===== src/rtl/dma_rq_rd_issue.sv =====
// -----------------------------------------------------------------------------
// dma_rq_rd_issue
//
// Splits one host-read descriptor (byte address, byte length) into PCIe Memory
// Read requests. Each request is bounded by the maximum read request size and
// by 4 KB address boundaries. It is issued as a single-beat RQ AXI-Stream TLP
// that carries a free tag taken from a window of C_WINDOW_SIZE tags.
// Outstanding tags and their expected dword counts are published to the
// completion stage. The completion stage retires tags through COMPLETED_TAGS.
// DONE pulses once every tag of the descriptor has retired.
//
// Optional feature (macro DMA_RQ_RD_TIMEOUT_EN):
//   A watchdog counts cycles spent in ALLOC/WAIT while tags are outstanding.
//   When it expires, it raises the sticky ERROR flag, forgets all tags and
//   finishes the descriptor so that DONE still pulses.
//   Without the macro, ERROR is tied low. A lost completion then parks the
//   block in WAIT until reset.
//
// Ports:
//   CLK, RST_N              clock, asynchronous active-low reset
//   DESC_VALID/READY        descriptor handshake
//   DESC_ADDR[63:0]         host byte address (dword aligned)
//   DESC_LEN[31:0]          length in bytes (multiple of 4, 0 allowed)
//   M_AXIS_RQ_*             requester request stream, one beat per TLP
//   CURRENT_WINDOW_SIZE     runtime cap on outstanding tags (0 = C_WINDOW_SIZE)
//   BUSY_TAGS               tag j outstanding
//   SIZE_TAGS               expected dwords of tag j at [11j+10:11j]
//   COMPLETED_TAGS          one-cycle retire pulses from the completion stage
//   DONE                    one-cycle pulse at descriptor completion
//   ERROR                   sticky watchdog error, cleared on next accept
// -----------------------------------------------------------------------------
module dma_rq_rd_issue #(
   parameter int C_BUS_DATA_WIDTH        = 256,
   parameter int C_BUS_KEEP_WIDTH        = C_BUS_DATA_WIDTH / 32,
   parameter int C_WINDOW_SIZE           = 16,
   parameter int C_LOG2_MAX_READ_REQUEST = 12,
   parameter int C_TIMEOUT_CYCLES        = 65535
) (
   input  logic                          CLK,
   input  logic                          RST_N,
   input  logic                          DESC_VALID,
   output logic                          DESC_READY,
   input  logic [63:0]                   DESC_ADDR,
   input  logic [31:0]                   DESC_LEN,
   output logic [C_BUS_DATA_WIDTH-1:0]   M_AXIS_RQ_TDATA,
   output logic [59:0]                   M_AXIS_RQ_TUSER,
   output logic                          M_AXIS_RQ_TLAST,
   output logic [C_BUS_KEEP_WIDTH-1:0]   M_AXIS_RQ_TKEEP,
   output logic                          M_AXIS_RQ_TVALID,
   input  logic                          M_AXIS_RQ_TREADY,
   input  logic [63:0]                   CURRENT_WINDOW_SIZE,
   output logic [C_WINDOW_SIZE-1:0]      BUSY_TAGS,
   output logic [C_WINDOW_SIZE*11-1:0]   SIZE_TAGS,
   input  logic [C_WINDOW_SIZE-1:0]      COMPLETED_TAGS,
   output logic                          DONE,
   output logic                          ERROR
);

   localparam int          TAG_W  = (C_WINDOW_SIZE > 1) ? $clog2(C_WINDOW_SIZE) : 1;
   localparam logic [12:0] MAX_RR = 13'(2 ** C_LOG2_MAX_READ_REQUEST);

   if (C_LOG2_MAX_READ_REQUEST < 7 || C_LOG2_MAX_READ_REQUEST > 12 ||
       C_WINDOW_SIZE < 1 || C_WINDOW_SIZE > 256 || C_BUS_DATA_WIDTH < 128 ||
       C_TIMEOUT_CYCLES < 1) begin : g_bad_param
      $error("dma_rq_rd_issue: illegal parameter combination");
   end

   typedef enum logic [2:0] {S_IDLE, S_ALLOC, S_SEND, S_WAIT, S_FINISH} state_t;

   state_t                     state, state_nxt;
   logic                       out_of_reset;
   logic [63:0]                addr_q;
   logic [31:0]                remaining_q;
   logic [12:0]                chunk_q;      // bytes of the registered TLP, <= 4096
   logic [TAG_W-1:0]           tag_q;
   logic [C_WINDOW_SIZE-1:0]   busy_q;
   logic [C_WINDOW_SIZE*11-1:0] size_q;

   logic                       desc_hs, rq_hs, alloc_ok, wd_fire;
   logic [10:0]                dw_q;
   logic [12:0]                to_boundary, limit, chunk_c;
   logic [TAG_W-1:0]           free_tag;
   logic                       free_found;
   logic [31:0]                busy_cnt, eff_window;
   logic [C_WINDOW_SIZE-1:0]   set_mask;

   assign DESC_READY = out_of_reset && (state == S_IDLE);
   assign desc_hs    = DESC_VALID && DESC_READY;
   assign rq_hs      = (state == S_SEND) && M_AXIS_RQ_TREADY;
   assign dw_q       = chunk_q[12:2];

   // Chunk size, window occupancy and lowest free tag, all from registered state.
   // NOTE: every always_comb output gets a default first so no path can infer a latch.
   always_comb begin
      to_boundary = 13'd4096 - {1'b0, addr_q[11:0]};
      limit       = (MAX_RR < to_boundary) ? MAX_RR : to_boundary;
      chunk_c     = (remaining_q < 32'(limit)) ? remaining_q[12:0] : limit;

      if (CURRENT_WINDOW_SIZE == 64'd0 || CURRENT_WINDOW_SIZE > 64'(C_WINDOW_SIZE))
         eff_window = 32'(C_WINDOW_SIZE);
      else
         eff_window = CURRENT_WINDOW_SIZE[31:0];

      busy_cnt   = '0;
      free_found = 1'b0;
      free_tag   = '0;
      // Scan downwards so the lowest free index is the one left standing.
      for (int j = C_WINDOW_SIZE - 1; j >= 0; j--) begin
         busy_cnt = busy_cnt + 32'(busy_q[j]);
         if (!busy_q[j]) begin
            free_found = 1'b1;
            free_tag   = TAG_W'(j);
         end
      end

      set_mask = '0;
      if (rq_hs) set_mask[tag_q] = 1'b1;
   end

   assign alloc_ok = (state == S_ALLOC) && free_found && (busy_cnt < eff_window) && !wd_fire;

   always_comb begin
      state_nxt = state;
      unique case (state)
         S_IDLE:   if (desc_hs) state_nxt = (DESC_LEN == 32'd0) ? S_FINISH : S_ALLOC;
         S_ALLOC:  if (alloc_ok) state_nxt = S_SEND;
         S_SEND:   if (rq_hs) state_nxt = (remaining_q != 32'(chunk_q)) ? S_ALLOC : S_WAIT;
         S_WAIT:   if (busy_q == '0) state_nxt = S_FINISH;
         S_FINISH: state_nxt = S_IDLE;
         default:  state_nxt = S_IDLE;
      endcase
      if (wd_fire) state_nxt = S_FINISH;
   end

   // NOTE: sequential state uses non-blocking assignments so every flop samples pre-edge values.
   always_ff @(posedge CLK or negedge RST_N) begin
      if (!RST_N) begin
         state        <= S_IDLE;
         out_of_reset <= 1'b0;
      end else begin
         state        <= state_nxt;
         out_of_reset <= 1'b1;
      end
   end

   // NOTE: the small SIZE_TAGS array is reset too, so it reads zero after reset.
   always_ff @(posedge CLK or negedge RST_N) begin
      if (!RST_N) begin
         addr_q      <= '0;
         remaining_q <= '0;
         chunk_q     <= '0;
         tag_q       <= '0;
         busy_q      <= '0;
         size_q      <= '0;
      end else begin
         // A retire and a set of a different tag in the same cycle both land.
         busy_q <= (busy_q & ~COMPLETED_TAGS) | set_mask;
         if (desc_hs) begin
            addr_q      <= DESC_ADDR;
            remaining_q <= DESC_LEN;
         end
         if (alloc_ok) begin
            chunk_q <= chunk_c;
            tag_q   <= free_tag;
         end
         if (rq_hs) begin
            addr_q                          <= addr_q + 64'(chunk_q);
            remaining_q                     <= remaining_q - 32'(chunk_q);
            size_q[int'(tag_q)*11 +: 11]    <= dw_q;
         end
         if (wd_fire) begin
            busy_q      <= '0;
            remaining_q <= '0;
         end
      end
   end

`ifdef DMA_RQ_RD_TIMEOUT_EN
   logic [31:0] wd_cnt;
   logic        wd_active;
   logic        error_q;

   assign wd_active = ((state == S_ALLOC) || (state == S_WAIT)) && (busy_q != '0);
   assign wd_fire   = wd_active && (wd_cnt >= 32'(C_TIMEOUT_CYCLES));

   always_ff @(posedge CLK or negedge RST_N) begin
      if (!RST_N) begin
         wd_cnt  <= '0;
         error_q <= 1'b0;
      end else begin
         if (rq_hs || (COMPLETED_TAGS != '0) || !wd_active || wd_fire) wd_cnt <= '0;
         else                                                            wd_cnt <= wd_cnt + 32'd1;
         if (desc_hs)      error_q <= 1'b0;
         else if (wd_fire) error_q <= 1'b1;
      end
   end
   assign ERROR = error_q;
`else
   assign wd_fire = 1'b0;
   assign ERROR   = 1'b0;
`endif

   // TLP fields come straight from registers that only move on a handshake,
   // so they are stable for as long as TVALID waits for TREADY.
   always_comb begin
      M_AXIS_RQ_TDATA = '0;
      M_AXIS_RQ_TUSER = '0;
      M_AXIS_RQ_TKEEP = '0;
      M_AXIS_RQ_TLAST = 1'b0;
      if (state == S_SEND) begin
         M_AXIS_RQ_TDATA[63:2]   = addr_q[63:2];
         M_AXIS_RQ_TDATA[74:64]  = dw_q;
         M_AXIS_RQ_TDATA[103:96] = 8'(tag_q);
         M_AXIS_RQ_TUSER[3:0]    = 4'hF;
         M_AXIS_RQ_TUSER[7:4]    = (dw_q == 11'd1) ? 4'h0 : 4'hF;
         M_AXIS_RQ_TKEEP         = C_BUS_KEEP_WIDTH'(4'hF);
         M_AXIS_RQ_TLAST         = 1'b1;
      end
   end

   assign M_AXIS_RQ_TVALID = (state == S_SEND);
   assign BUSY_TAGS        = busy_q;
   assign SIZE_TAGS        = size_q;
   assign DONE             = (state == S_FINISH);

endmodule


===== config.mk =====
export PLATFORM = asap7
export DESIGN_NAME = dma_rq_rd_issue
export DESIGN_NICKNAME = d
export VERILOG_FILES = /design/src/rtl/dma_rq_rd_issue.sv
export SDC_FILE = /design/constraint.sdc
export NUM_CORES = 1
export LEC_CHECK = 0
export BUFFER_PORTS_ARGS = -buffer_cell BUFx2_ASAP7_75t_R
export CAP_MARGIN = 20
export CORE_ASPECT_RATIO = 0.75
export CORE_UTILIZATION = 30
export CORNER = BC
export CTS_BUF_LIST = BUFx4_ASAP7_75t_R BUFx8_ASAP7_75t_R
export DETAILED_ROUTE_END_ITERATION = 10
export PLACE_DENSITY = 0.57
export SKIP_LAST_GASP = 1
export SYNTH_ARGS = -nofsm -noshare
export SYNTH_HDL_FRONTEND = slang
export SYNTH_SLANG_ARGS = --single-unit

===== constraint.sdc =====
# times in ps, capacitances in fF
create_clock -name CLK -period 455 [get_ports CLK]
set_input_delay 68.25 -clock CLK [delete_from_list [all_inputs] [get_ports CLK]]
set_output_delay 68.25 -clock CLK [all_outputs]
set_load 0.5 [all_outputs]

===== asap7_excerpts/config.mk =====
# Excerpt of asap7/config.mk
# A value set with ?= is a default, which the design's own settings replace.
export DONT_USE_CELLS          = *x1p*_ASAP7* *xp*_ASAP7*
export DONT_USE_CELLS          += SDF* ICG*
export PLACE_DENSITY ?= 0.60
export MIN_ROUTING_LAYER       ?= M2
export MIN_CLK_ROUTING_LAYER   ?= M4
export MAX_ROUTING_LAYER       ?= M7

===== asap7_excerpts/tech.lef =====
# Excerpt of asap7/lef/asap7_tech_1x_201209.lef
LAYER M1
  TYPE ROUTING ;
  DIRECTION VERTICAL ;
  PITCH 0.036 ;
  WIDTH 0.018 ;
END M1
LAYER M2
  TYPE ROUTING ;
  DIRECTION HORIZONTAL ;
  WIDTH 0.018 ;
  PITCH 0.045 0.036 ;
END M2
LAYER M3
  TYPE ROUTING ;
  DIRECTION VERTICAL ;
  PITCH 0.036 ;
  WIDTH 0.018 ;
END M3
LAYER M4
  TYPE ROUTING ;
  DIRECTION HORIZONTAL ;
  PITCH 0.048 ;
  WIDTH 0.024 ;
END M4
LAYER M5
  TYPE ROUTING ;
  DIRECTION VERTICAL ;
  PITCH 0.048 ;
  WIDTH 0.024 ;
END M5
LAYER M6
  TYPE ROUTING ;
  DIRECTION HORIZONTAL ;
  PITCH 0.064 ;
  WIDTH 0.032 ;
END M6
LAYER M7
  TYPE ROUTING ;
  DIRECTION VERTICAL ;
  PITCH 0.064 ;
  WIDTH 0.032 ;
  TYPE ROUTING ;
  DIRECTION VERTICAL ;
END M7
# Excerpt of asap7/lef/asap7sc7p5t_28_R_1x_220121a.lef
SITE asap7sc7p5t
  CLASS CORE ;
  SIZE 0.054 BY 0.270 ;
END asap7sc7p5t

===== asap7_excerpts/setRC.tcl =====
# Excerpt of asap7/setRC.tcl
# Resistance in kohm and capacitance in fF, per um of wire. Final timing uses extracted values instead.
set_layer_rc -layer M2 -resistance 4.62311E-02 -capacitance 1.84542E-01
set_layer_rc -layer M3 -resistance 3.63251E-02 -capacitance 1.53955E-01
set_layer_rc -layer M4 -resistance 2.03083E-02 -capacitance 1.89434E-01
set_layer_rc -layer M5 -resistance 1.93005E-02 -capacitance 1.71593E-01
set_layer_rc -layer M6 -resistance 1.18619E-02 -capacitance 1.76146E-01
set_layer_rc -layer M7 -resistance 1.25311E-02 -capacitance 1.47030E-01
set_wire_rc -signal -resistance 3.23151E-02 -capacitance 1.73323E-01
set_wire_rc -clock -resistance 5.13971E-02 -capacitance 1.44549E-01

===== asap7_excerpts/cells.lib =====
/* An excerpt, not the whole library; the values are those that the flow read. Cells: for some kinds
   of gate, the type with the most instances after synthesis. It also covers part of the worst setup
   path after layout. Some of that path's arcs have their delay table, in full. Where several tables
   fit an arc's edges, the slowest sets its delay; tables that set no delay on this path are left
   out. Further tables are examples, with their first few index points only. All files have the
   units and conditions of the first. Other cells, attributes and tables are omitted. */
/* asap7/lib/NLDM/asap7sc7p5t_AO_RVT_FF_nldm_211120.lib.gz */
library (asap7sc7p5t_AO_RVT_FF_nldm_211120) {
  delay_model : table_lookup;
  capacitive_load_unit (1,ff);
  leakage_power_unit : "1pW";
  time_unit : "1ps";
  voltage_unit : "1V";
  input_threshold_pct_fall : 50;
  input_threshold_pct_rise : 50;
  nom_temperature : 0;
  nom_voltage : 0.77;
  output_threshold_pct_fall : 50;
  output_threshold_pct_rise : 50;
  slew_lower_threshold_pct_fall : 10;
  slew_lower_threshold_pct_rise : 10;
  slew_upper_threshold_pct_fall : 90;
  slew_upper_threshold_pct_rise : 90;
  operating_conditions (PVT_0P77V_0C) {
    process : 1;
    temperature : 0;
    voltage : 0.77;
  }
  cell (AO21x1_ASAP7_75t_R) {
    area : 0.08748;
    leakage_power () {
      value : 82.0151;
    }
    pin (Y) {
      direction : output;
      function : "(A1 * A2) + (B)";
    }
    pin (A1) {
      direction : input;
      capacitance : 0.620008;
    }
    pin (A2) {
      direction : input;
      capacitance : 0.634173;
    }
    pin (B) {
      direction : input;
      capacitance : 0.634463;
    }
  }
}
/* asap7/lib/NLDM/asap7sc7p5t_INVBUF_RVT_FF_nldm_220122.lib.gz */
library (asap7sc7p5t_INVBUF_RVT_FF_nldm_211120) {
  power_lut_template (power_template_7x7_x1) {
    variable_1 : input_transition_time;
    variable_2 : total_output_net_capacitance;
  }
  cell (BUFx2_ASAP7_75t_R) {
    area : 0.0729;
    leakage_power () {
      value : 86.9786;
    }
    pin (Y) {
      direction : output;
      function : "A";
      internal_power () {
        related_pin : "A";
        rise_power (power_template_7x7_x1) {
          index_1 ("5, 10");
          index_2 ("1.44, 2.88, 5.76");
          values ( \
            "0.225307, 0.235589, 0.246502", \
            "0.218563, 0.227516, 0.237905" \
          );
        }
      }
    }
    pin (A) {
      direction : input;
      capacitance : 0.577042;
    }
  }
  cell (INVx1_ASAP7_75t_R) {
    area : 0.04374;
    leakage_power () {
      value : 32.6162;
    }
    pin (Y) {
      direction : output;
      function : "!A";
    }
    pin (A) {
      direction : input;
      capacitance : 0.683716;
    }
  }
}
/* asap7/lib/NLDM/asap7sc7p5t_OA_RVT_FF_nldm_211120.lib.gz */
library (asap7sc7p5t_OA_RVT_FF_nldm_211120) {
  lu_table_template (delay_template_7x7_x1) {
    variable_1 : input_net_transition;
    variable_2 : total_output_net_capacitance;
  }
  cell (OA211x2_ASAP7_75t_R) {
    area : 0.11664;
    pin (Y) {
      direction : output;
      function : "(A1 * B * C) + (A2 * B * C)";
      timing () {
        related_pin : "C";
        timing_sense : positive_unate;
        timing_type : combinational;
        when : "(A1 * A2 * B)";
        cell_fall (delay_template_7x7_x1) {
          index_1 ("5, 10, 20, 40, 80, 160, 320");
          index_2 ("1.44, 2.88, 5.76, 11.52, 23.04, 46.08, 92.16");
          values ( \
            "27.1437, 30.0481, 34.6625, 42.3958, 56.3538, 83.3534, 137.074", \
            "28.6706, 31.5883, 36.2155, 43.9349, 57.895, 84.929, 138.605", \
            "31.9513, 34.8739, 39.486, 47.2416, 61.2327, 88.2592, 141.959", \
            "39.046, 41.9706, 46.5695, 54.2892, 68.2576, 95.2904, 148.977", \
            "51.105, 54.2167, 59.0118, 66.8086, 80.8461, 107.709, 161.442", \
            "68.6112, 72.0345, 77.2663, 85.5249, 99.8177, 126.838, 180.398", \
            "94.7547, 98.6063, 104.514, 113.382, 128.08, 155.176, 208.584" \
          );
        }
      }
    }
    pin (A1) {
      direction : input;
      capacitance : 0.541166;
    }
    pin (A2) {
      direction : input;
      capacitance : 0.570419;
    }
    pin (B) {
      direction : input;
      capacitance : 0.437017;
    }
    pin (C) {
      direction : input;
      capacitance : 0.447261;
    }
  }
}
/* asap7/lib/NLDM/asap7sc7p5t_SIMPLE_RVT_FF_nldm_211120.lib.gz */
library (asap7sc7p5t_SIMPLE_RVT_FF_nldm_250407) {
  lu_table_template (delay_template_7x7) {
    variable_1 : input_net_transition;
    variable_2 : total_output_net_capacitance;
  }
  cell (FAx1_ASAP7_75t_R) {
    area : 0.20412;
    pin (CON) {
      direction : output;
      function : "(!A * !B) + (!A * !CI) + (!B * !CI)";
      timing () {
        related_pin : "CI";
        timing_sense : negative_unate;
        timing_type : combinational;
        when : "(!A * B)";
        cell_rise (delay_template_7x7) {
          index_1 ("5, 10, 20, 40, 80, 160, 320");
          index_2 ("0.72, 1.44, 2.88, 5.76, 11.52, 23.04, 46.08");
          values ( \
            "13.4748, 17.357, 24.9282, 39.8634, 69.5852, 128.93, 247.564", \
            "14.9002, 18.8075, 26.4331, 41.4159, 71.1427, 130.533, 249.192", \
            "17.9819, 21.8717, 29.5052, 44.5427, 74.3594, 133.754, 252.422", \
            "23.0376, 27.7676, 35.8551, 50.8996, 80.7694, 140.195, 258.893", \
            "29.8491, 36.0523, 46.5197, 63.7903, 93.7402, 153.196, 271.911", \
            "39.5308, 47.439, 60.9668, 83.2717, 119.301, 179.353, 298.026", \
            "53.6574, 63.7387, 81.1901, 110.409, 157.159, 230.078, 350.627" \
          );
        }
      }
    }
    pin (SN) {
      direction : output;
      function : "(A * B * !CI) + (A * !B * CI) + (!A * B * CI) + (!A * !B * !CI)";
    }
    pin (A) {
      direction : input;
      capacitance : 2.04328;
    }
    pin (B) {
      direction : input;
      capacitance : 2.24198;
    }
    pin (CI) {
      direction : input;
      capacitance : 1.65129;
    }
  }
}
/* asap7/lib/NLDM/asap7sc7p5t_SEQ_RVT_FF_nldm_220123.lib */
library (asap7sc7p5t_SEQ_RVT_FF_nldm_220123) {
  power_lut_template (passive_power_template_7x1) {
    variable_1 : input_transition_time;
  }
  cell (DFFASRHQNx1_ASAP7_75t_R) {
    area : 0.37908;
    leakage_power () {
      value : 190.671;
    }
    pin (QN) {
      direction : output;
      function : "IQN";
    }
    pin (CLK) {
      direction : input;
      capacitance : 0.503152;
      internal_power () {
        when : "(!D * !RESETN * !SETN * !QN)";
        rise_power (passive_power_template_7x1) {
          index_1 ("5, 10, 20");
          values ( \
            "0.3345, 0.32966, 0.324972" \
          );
        }
      }
    }
    pin (D) {
      direction : input;
      capacitance : 0.623429;
    }
    pin (RESETN) {
      direction : input;
      capacitance : 0.802909;
    }
    pin (SETN) {
      direction : input;
      capacitance : 1.16446;
    }
    ff (IQN,IQNN) {
      clear : "!SETN";
      clocked_on : "CLK";
      next_state : "!D";
      preset : "!RESETN";
    }
  }
}

Use of the excerpt's cells after synthesis
cells by type
  cell type                      number  area (um2)
  BUFx2                          383     27.921
  INVx1                          329     14.390
  DFFASRHQNx1                    309     117.136
  AO21x1                         194     16.971
  OA211x2                        33      3.849
  FAx1                           12      2.449
  types not in the excerpt (43)  1,059   112.747
  total                          2,319   295.464

Cell delays on the worst setup path of the routed design
Loads are pin plus wire capacitance. Wire resistance can move a delay away from a plain table lookup.

launch
  kind = reg2reg
  clock arrival at the launching flip-flop = 67.0 ps

arc by arc
  cell type    pins     transitions  input wire delay (ps)  slew at the input (ps)  load (fF)  cell delay (ps)  arrival at the output (ps)
  DFFASRHQNx1  CLK->QN  rise->fall   0.0                    11.4                    2.21       45.7             112.7
  INVx2        A->Y     fall->rise   0.1                    23.7                    3.12       12.3             125.0
  FAx1         B->SN    rise->fall   0.3                    15.2                    2.18       46.9             172.2
  FAx1         CI->CON  fall->rise   0.2                    46.9                    1.99       32.4             204.9
  FAx1         CON->SN  rise->fall   0.0                    44.5                    0.78       14.5             219.4
  INVx1        A->Y     fall->rise   0.1                    26.9                    2.32       15.9             235.4
  FAx1         B->CON   rise->fall   0.2                    20.5                    2.29       23.2             258.7
  FAx1         CON->SN  fall->rise   0.0                    34.7                    0.72       15.6             274.3
  INVx1        A->Y     rise->fall   0.0                    29.9                    2.08       13.7             288.1
  FAx1         A->CON   fall->rise   0.1                    17.6                    2.13       24.6             312.8
  FAx1         CON->SN  rise->fall   0.0                    47.3                    1.40       18.4             331.2
  AND2x2       B->Y     fall->fall   0.1                    35.6                    1.76       23.0             354.3
  FAx1         CI->CON  fall->rise   0.1                    8.9                     1.50       18.8             373.2
  INVx1        A->Y     rise->fall   0.1                    35.6                    1.72       13.4             386.7
  FAx1         CI->SN   fall->rise   0.1                    16.9                    0.77       29.1             415.9
  MAJx2        A->Y     rise->rise   0.1                    26.0                    0.74       21.1             437.0
  MAJx2        A->Y     rise->rise   0.1                    7.3                     4.05       21.4             458.5
  AOI21x1      A1->Y    rise->fall   0.8                    17.7                    2.25       12.9             472.2
  BUFx6f       A->Y     fall->fall   0.2                    16.7                    7.87       17.5             489.9
  BUFx6f       A->Y     fall->fall   1.8                    12.3                    5.78       14.9             506.6
  OR3x1        B->Y     fall->fall   1.6                    10.3                    0.61       19.9             528.1
  OA211x2      C->Y     fall->fall   0.1                    8.9                     0.66       26.7             554.9

end of the path
  arrival time = 554.9 ps
  data required time = 516.3 ps
  path slack = -38.7 ps

==> run_results.csv <==
group,metric,value,unit
synthesis,netlist_instances,2319,
sta,whs,6.34,ps
clocking,clock_latency,69,ps
synthesis,yosys.area_share.simple,19.4,%
power_and_ir_drop,vdd_drop_max,5850,uV
clocking,cts-buffers-inserted,40,
sta,fin_crit,494,ps
clocking,clk_pin_slew,13,ps
synthesis,synth_area,295,um^2
synthesis,synth.area.top_cells,"DFFASRHQNx1, BUFx2, AO21x1, INVx1, OA21x2",
synthesis,ys_ff_latch,309,
finish,drive_above_1_share,33.4,%
worst_setup_path,required,516,ps
synthesis,synth-main-ff-cell,"DFFASRHQNx1",
global_routing,grt_overflow,0,
power_and_ir_drop,leakage,183,nW
placed_design,place_congestion,0.583,
die,die_area,1120,um^2
synthesis,synth_most_common_cell,"BUFx2",
clocking,cts-htree-levels,2,
status,status,"finished with violations",
global_routing,grt_pass1_vias,21200,
finish,diodes,0,
sta,maxSlewHeadroom,32.1,%
clocking,cts_sinks,309,
sta,max_freq,2.03,GHz
sta,worstMarginPinSlew,217,ps
sta,slew_violations,0,
power_and_ir_drop,p_per_area,16200,nW/um^2
routing,ant_nets,0,
worst_setup_path,rr_worst_depth,18,
finish,final_nets,3247,
synthesis,yosys.area.top_type,"DFFASRHQNx1",
worst_setup_path,critPathArrivalTime,555,ps
die,die_x,38.2,um
job,max-cap-violations,0,
global_routing,grt_pass1_wl,13.8,mm
min_path,whs_path_depth,2,
routing,routed_via_density,7.42,
placed_design,port_buffers,464,
synthesis,synth_compound_area_share,21.2,%
worst_setup_path,path_cells,"INVx2 -> FAx1 -> FAx1 -> INVx1 -> FAx1 -> INVx1 -> FAx1 -> AND2x2 -> FAx1 -> INVx1 -> FAx1 -> MAJx2 -> MAJx2 -> AOI21x1 -> BUFx6f -> BUFx6f -> OR3x1 -> OA211x2",
synthesis,seq_area_frac_synth,39.6,%
synthesis,synth.top_cell.area_share,39.6,%
die,die_height,29.2,um
clocking,clock_path_buffers,3,
die,core,977,um^2
routing,first_pass_iters,5,
synthesis,synthAdderAreaFrac,2.07,%
worst_setup_path,worst-path-max-fanout,6,
power_and_ir_drop,finalPower,0.00567,W
clocking,root_buffer,"BUFx8",
finish,finalInstanceArea,350,um^2
routing,wl_per_cell,2.94,um
die,start_util,30.2,%
sta,setup_ws,-38.7,ps
die,rows,100,
worst_setup_path,cp-start-kind,"register",
clocking,cts_tree,"built",
placed_design,hpwl,7.30,mm
routing,vias,24700,
sta,fin_crit_sh,108,%
worst_setup_path,critPathKind,"reg -> reg",
worst_setup_path,endpoint_kind,"register",
sta,hold_viol,0,
die,ios,701,
routing,drt_iter0_markers,599,
synthesis,synth_comb_area_leader,"compound AO/OA/AOI/OAI gates",
worst_setup_path,critPathSlowestCell,"FAx1",
placed_design,place_area,338,um^2
global_routing,grt_use_total,10.1,%
sta,rsz0062_at_grt,"true",
routing,route.final.wire_length,9.79,mm
routing,drc,0,
synthesis,synth_xor_area_share,2.93,%
synthesis,ys_top_cells_by_count,"BUFx2, INVx1, DFFASRHQNx1",
worst_setup_path,cpPeakStageDelay,47,ps
synthesis,synth.avg_cell_area,0.127,um^2
synthesis,yosysWarningCount,1,
global_routing,grt_max_degree,111,
synthesis,synth_cell_types,49,
finish,num-fill-cells,5042,
sta,finalSetupViolCount,20,
finish,synthToLayoutAreaGrowth,18.4,%
sta,clock_skew,6.05,ps
synthesis,async_reset_ff_share,100,%
worst_setup_path,cpMostUsedCell,"FAx1",
status,violations,"setup timing",
min_path,min_path_type,"in -> reg",
## sequential cells by signal (all words and copies together) (netlist names)
register	cells
SIZE_TAGS	176
addr_q	64
remaining_q	32
BUSY_TAGS	16
chunk_q	13
tag_q	4
state	3
out_of_reset	1
## layer usage
| layer | up-vias | wire (um) | track usage, % |
|---|---|---|---|
| M3 | 2005 | 4250 | 18.0 |
| M1 | 8447 | - | - |
| M5 | 0 | 540 | 3.24 |
| M6 | 0 | 0 | 0 |
| M4 | 582 | 1160 | 3.81 |
| M2 | 13700 | 3840 | 24.9 |
| M7 | - | 0 | 0 |
## layout by cell type, fill, tap and decap left out, types with 8 or more instances in the layout
cell / synthesis / routed
BUFx2: 383 / 467
INVx1: 329 / 323
TIEHIx1: 1 / 310
DFFASRHQNx1: 309 / 309
TIELOx1: 1 / 236
AO21x1: 194 / 193
OA21x2: 124 / 124
NAND2x1: 108 / 108
AND2x2: 108 / 106
NOR2x1: 89 / 88
OR3x1: 88 / 87
OAI21x1: 77 / 77
BUFx3: 8 / 64
AND3x1: 54 / 54
OR4x1: 49 / 49
BUFx8: 0 / 49
AO32x1: 47 / 47
XNOR2x2: 35 / 35
OR2x2: 33 / 33
OA211x2: 33 / 33
MAJx2: 28 / 28
AND4x1: 27 / 27
AO221x1: 27 / 27
OR5x1: 23 / 23
AOI21x1: 22 / 22
XOR2x2: 19 / 19
AND5x1: 16 / 16
FAx1: 12 / 12
BUFx6f: 2 / 12
AOI221x1: 11 / 11
BUFx4: 0 / 11
AO22x1: 10 / 10
INVx2: 0 / 8
## path summary, 6_finish.rpt
path / from / endpoint / slack, ps
worst max-delay path: BUSY_TAGS[0] / chunk_q[7] / -39
worst min-delay path: COMPLETED_TAGS[9] / BUSY_TAGS[9] / 6
worst max register to register: BUSY_TAGS[0] / chunk_q[7] / -39
worst min register to register: SIZE_TAGS[145] / SIZE_TAGS[145] / 38
max in group asynchronous: RST_N / SIZE_TAGS[97] / 332
min in group asynchronous: RST_N / SIZE_TAGS[126] / 14
## per-stage QoR
stage	TNS [ps]	worst slack, ps	utilization [%]	std cells
finish	-607	-38.7	35.8	3331
detailed placement	-713	-43.5	34.6	3251
global route	-1059	-60.4	35.8	3331
floorplan	-561	-39.0	-	2863
CTS	-613	-38.0	35.7	3326
global placement	-616	-39.3	34.6	3251
## area by class of cell
type	instances	area, um^2	area share, %
clock buffers	60	9.70	2.77
inverters	329	14.5	4.14
repair buffers	545	41.8	12.0
tie cells	546	23.9	6.83
well taps	251	7.32	2.09
clock inverters	7	0.554	0.158
flip-flops and latches	309	117	33.5
multi-input cells	1284	135	38.6
## logic make-up (layout without fill, tap and decap cells)
family,Yosys count,after routing
compound gates,573,573
fa+ha+maj,40,40
buf+inv,724,941
flops,309,309
other cells,2,546
xor+xnor,54,54
simple gates,617,617
## power breakdown
part	switching, W	internal [W]
sequential	0.000400	0.00138
combinational	0.00147	0.00147
clock	0.000405	0.000548
total	0.00228	0.00340
## timing repair
action	CTS	global route
gates cloned	2	0
resized for setup	8	3
pin swaps	12	4
setup buffers	6	3
endpoints found under the setup margin	20	20
hold buffers	1	1
hold endpoints to repair	1	8
## worst max-delay path: cells and delay by family, from the launching register on
family / cells / cell delay, ps
fa+ha+maj: 8 / 266
flops: 1 / 46
buf+inv: 6 / 88
simple gates: 2 / 43
compound gates: 2 / 40
Note: power is estimated with default switching activity, not from simulation.
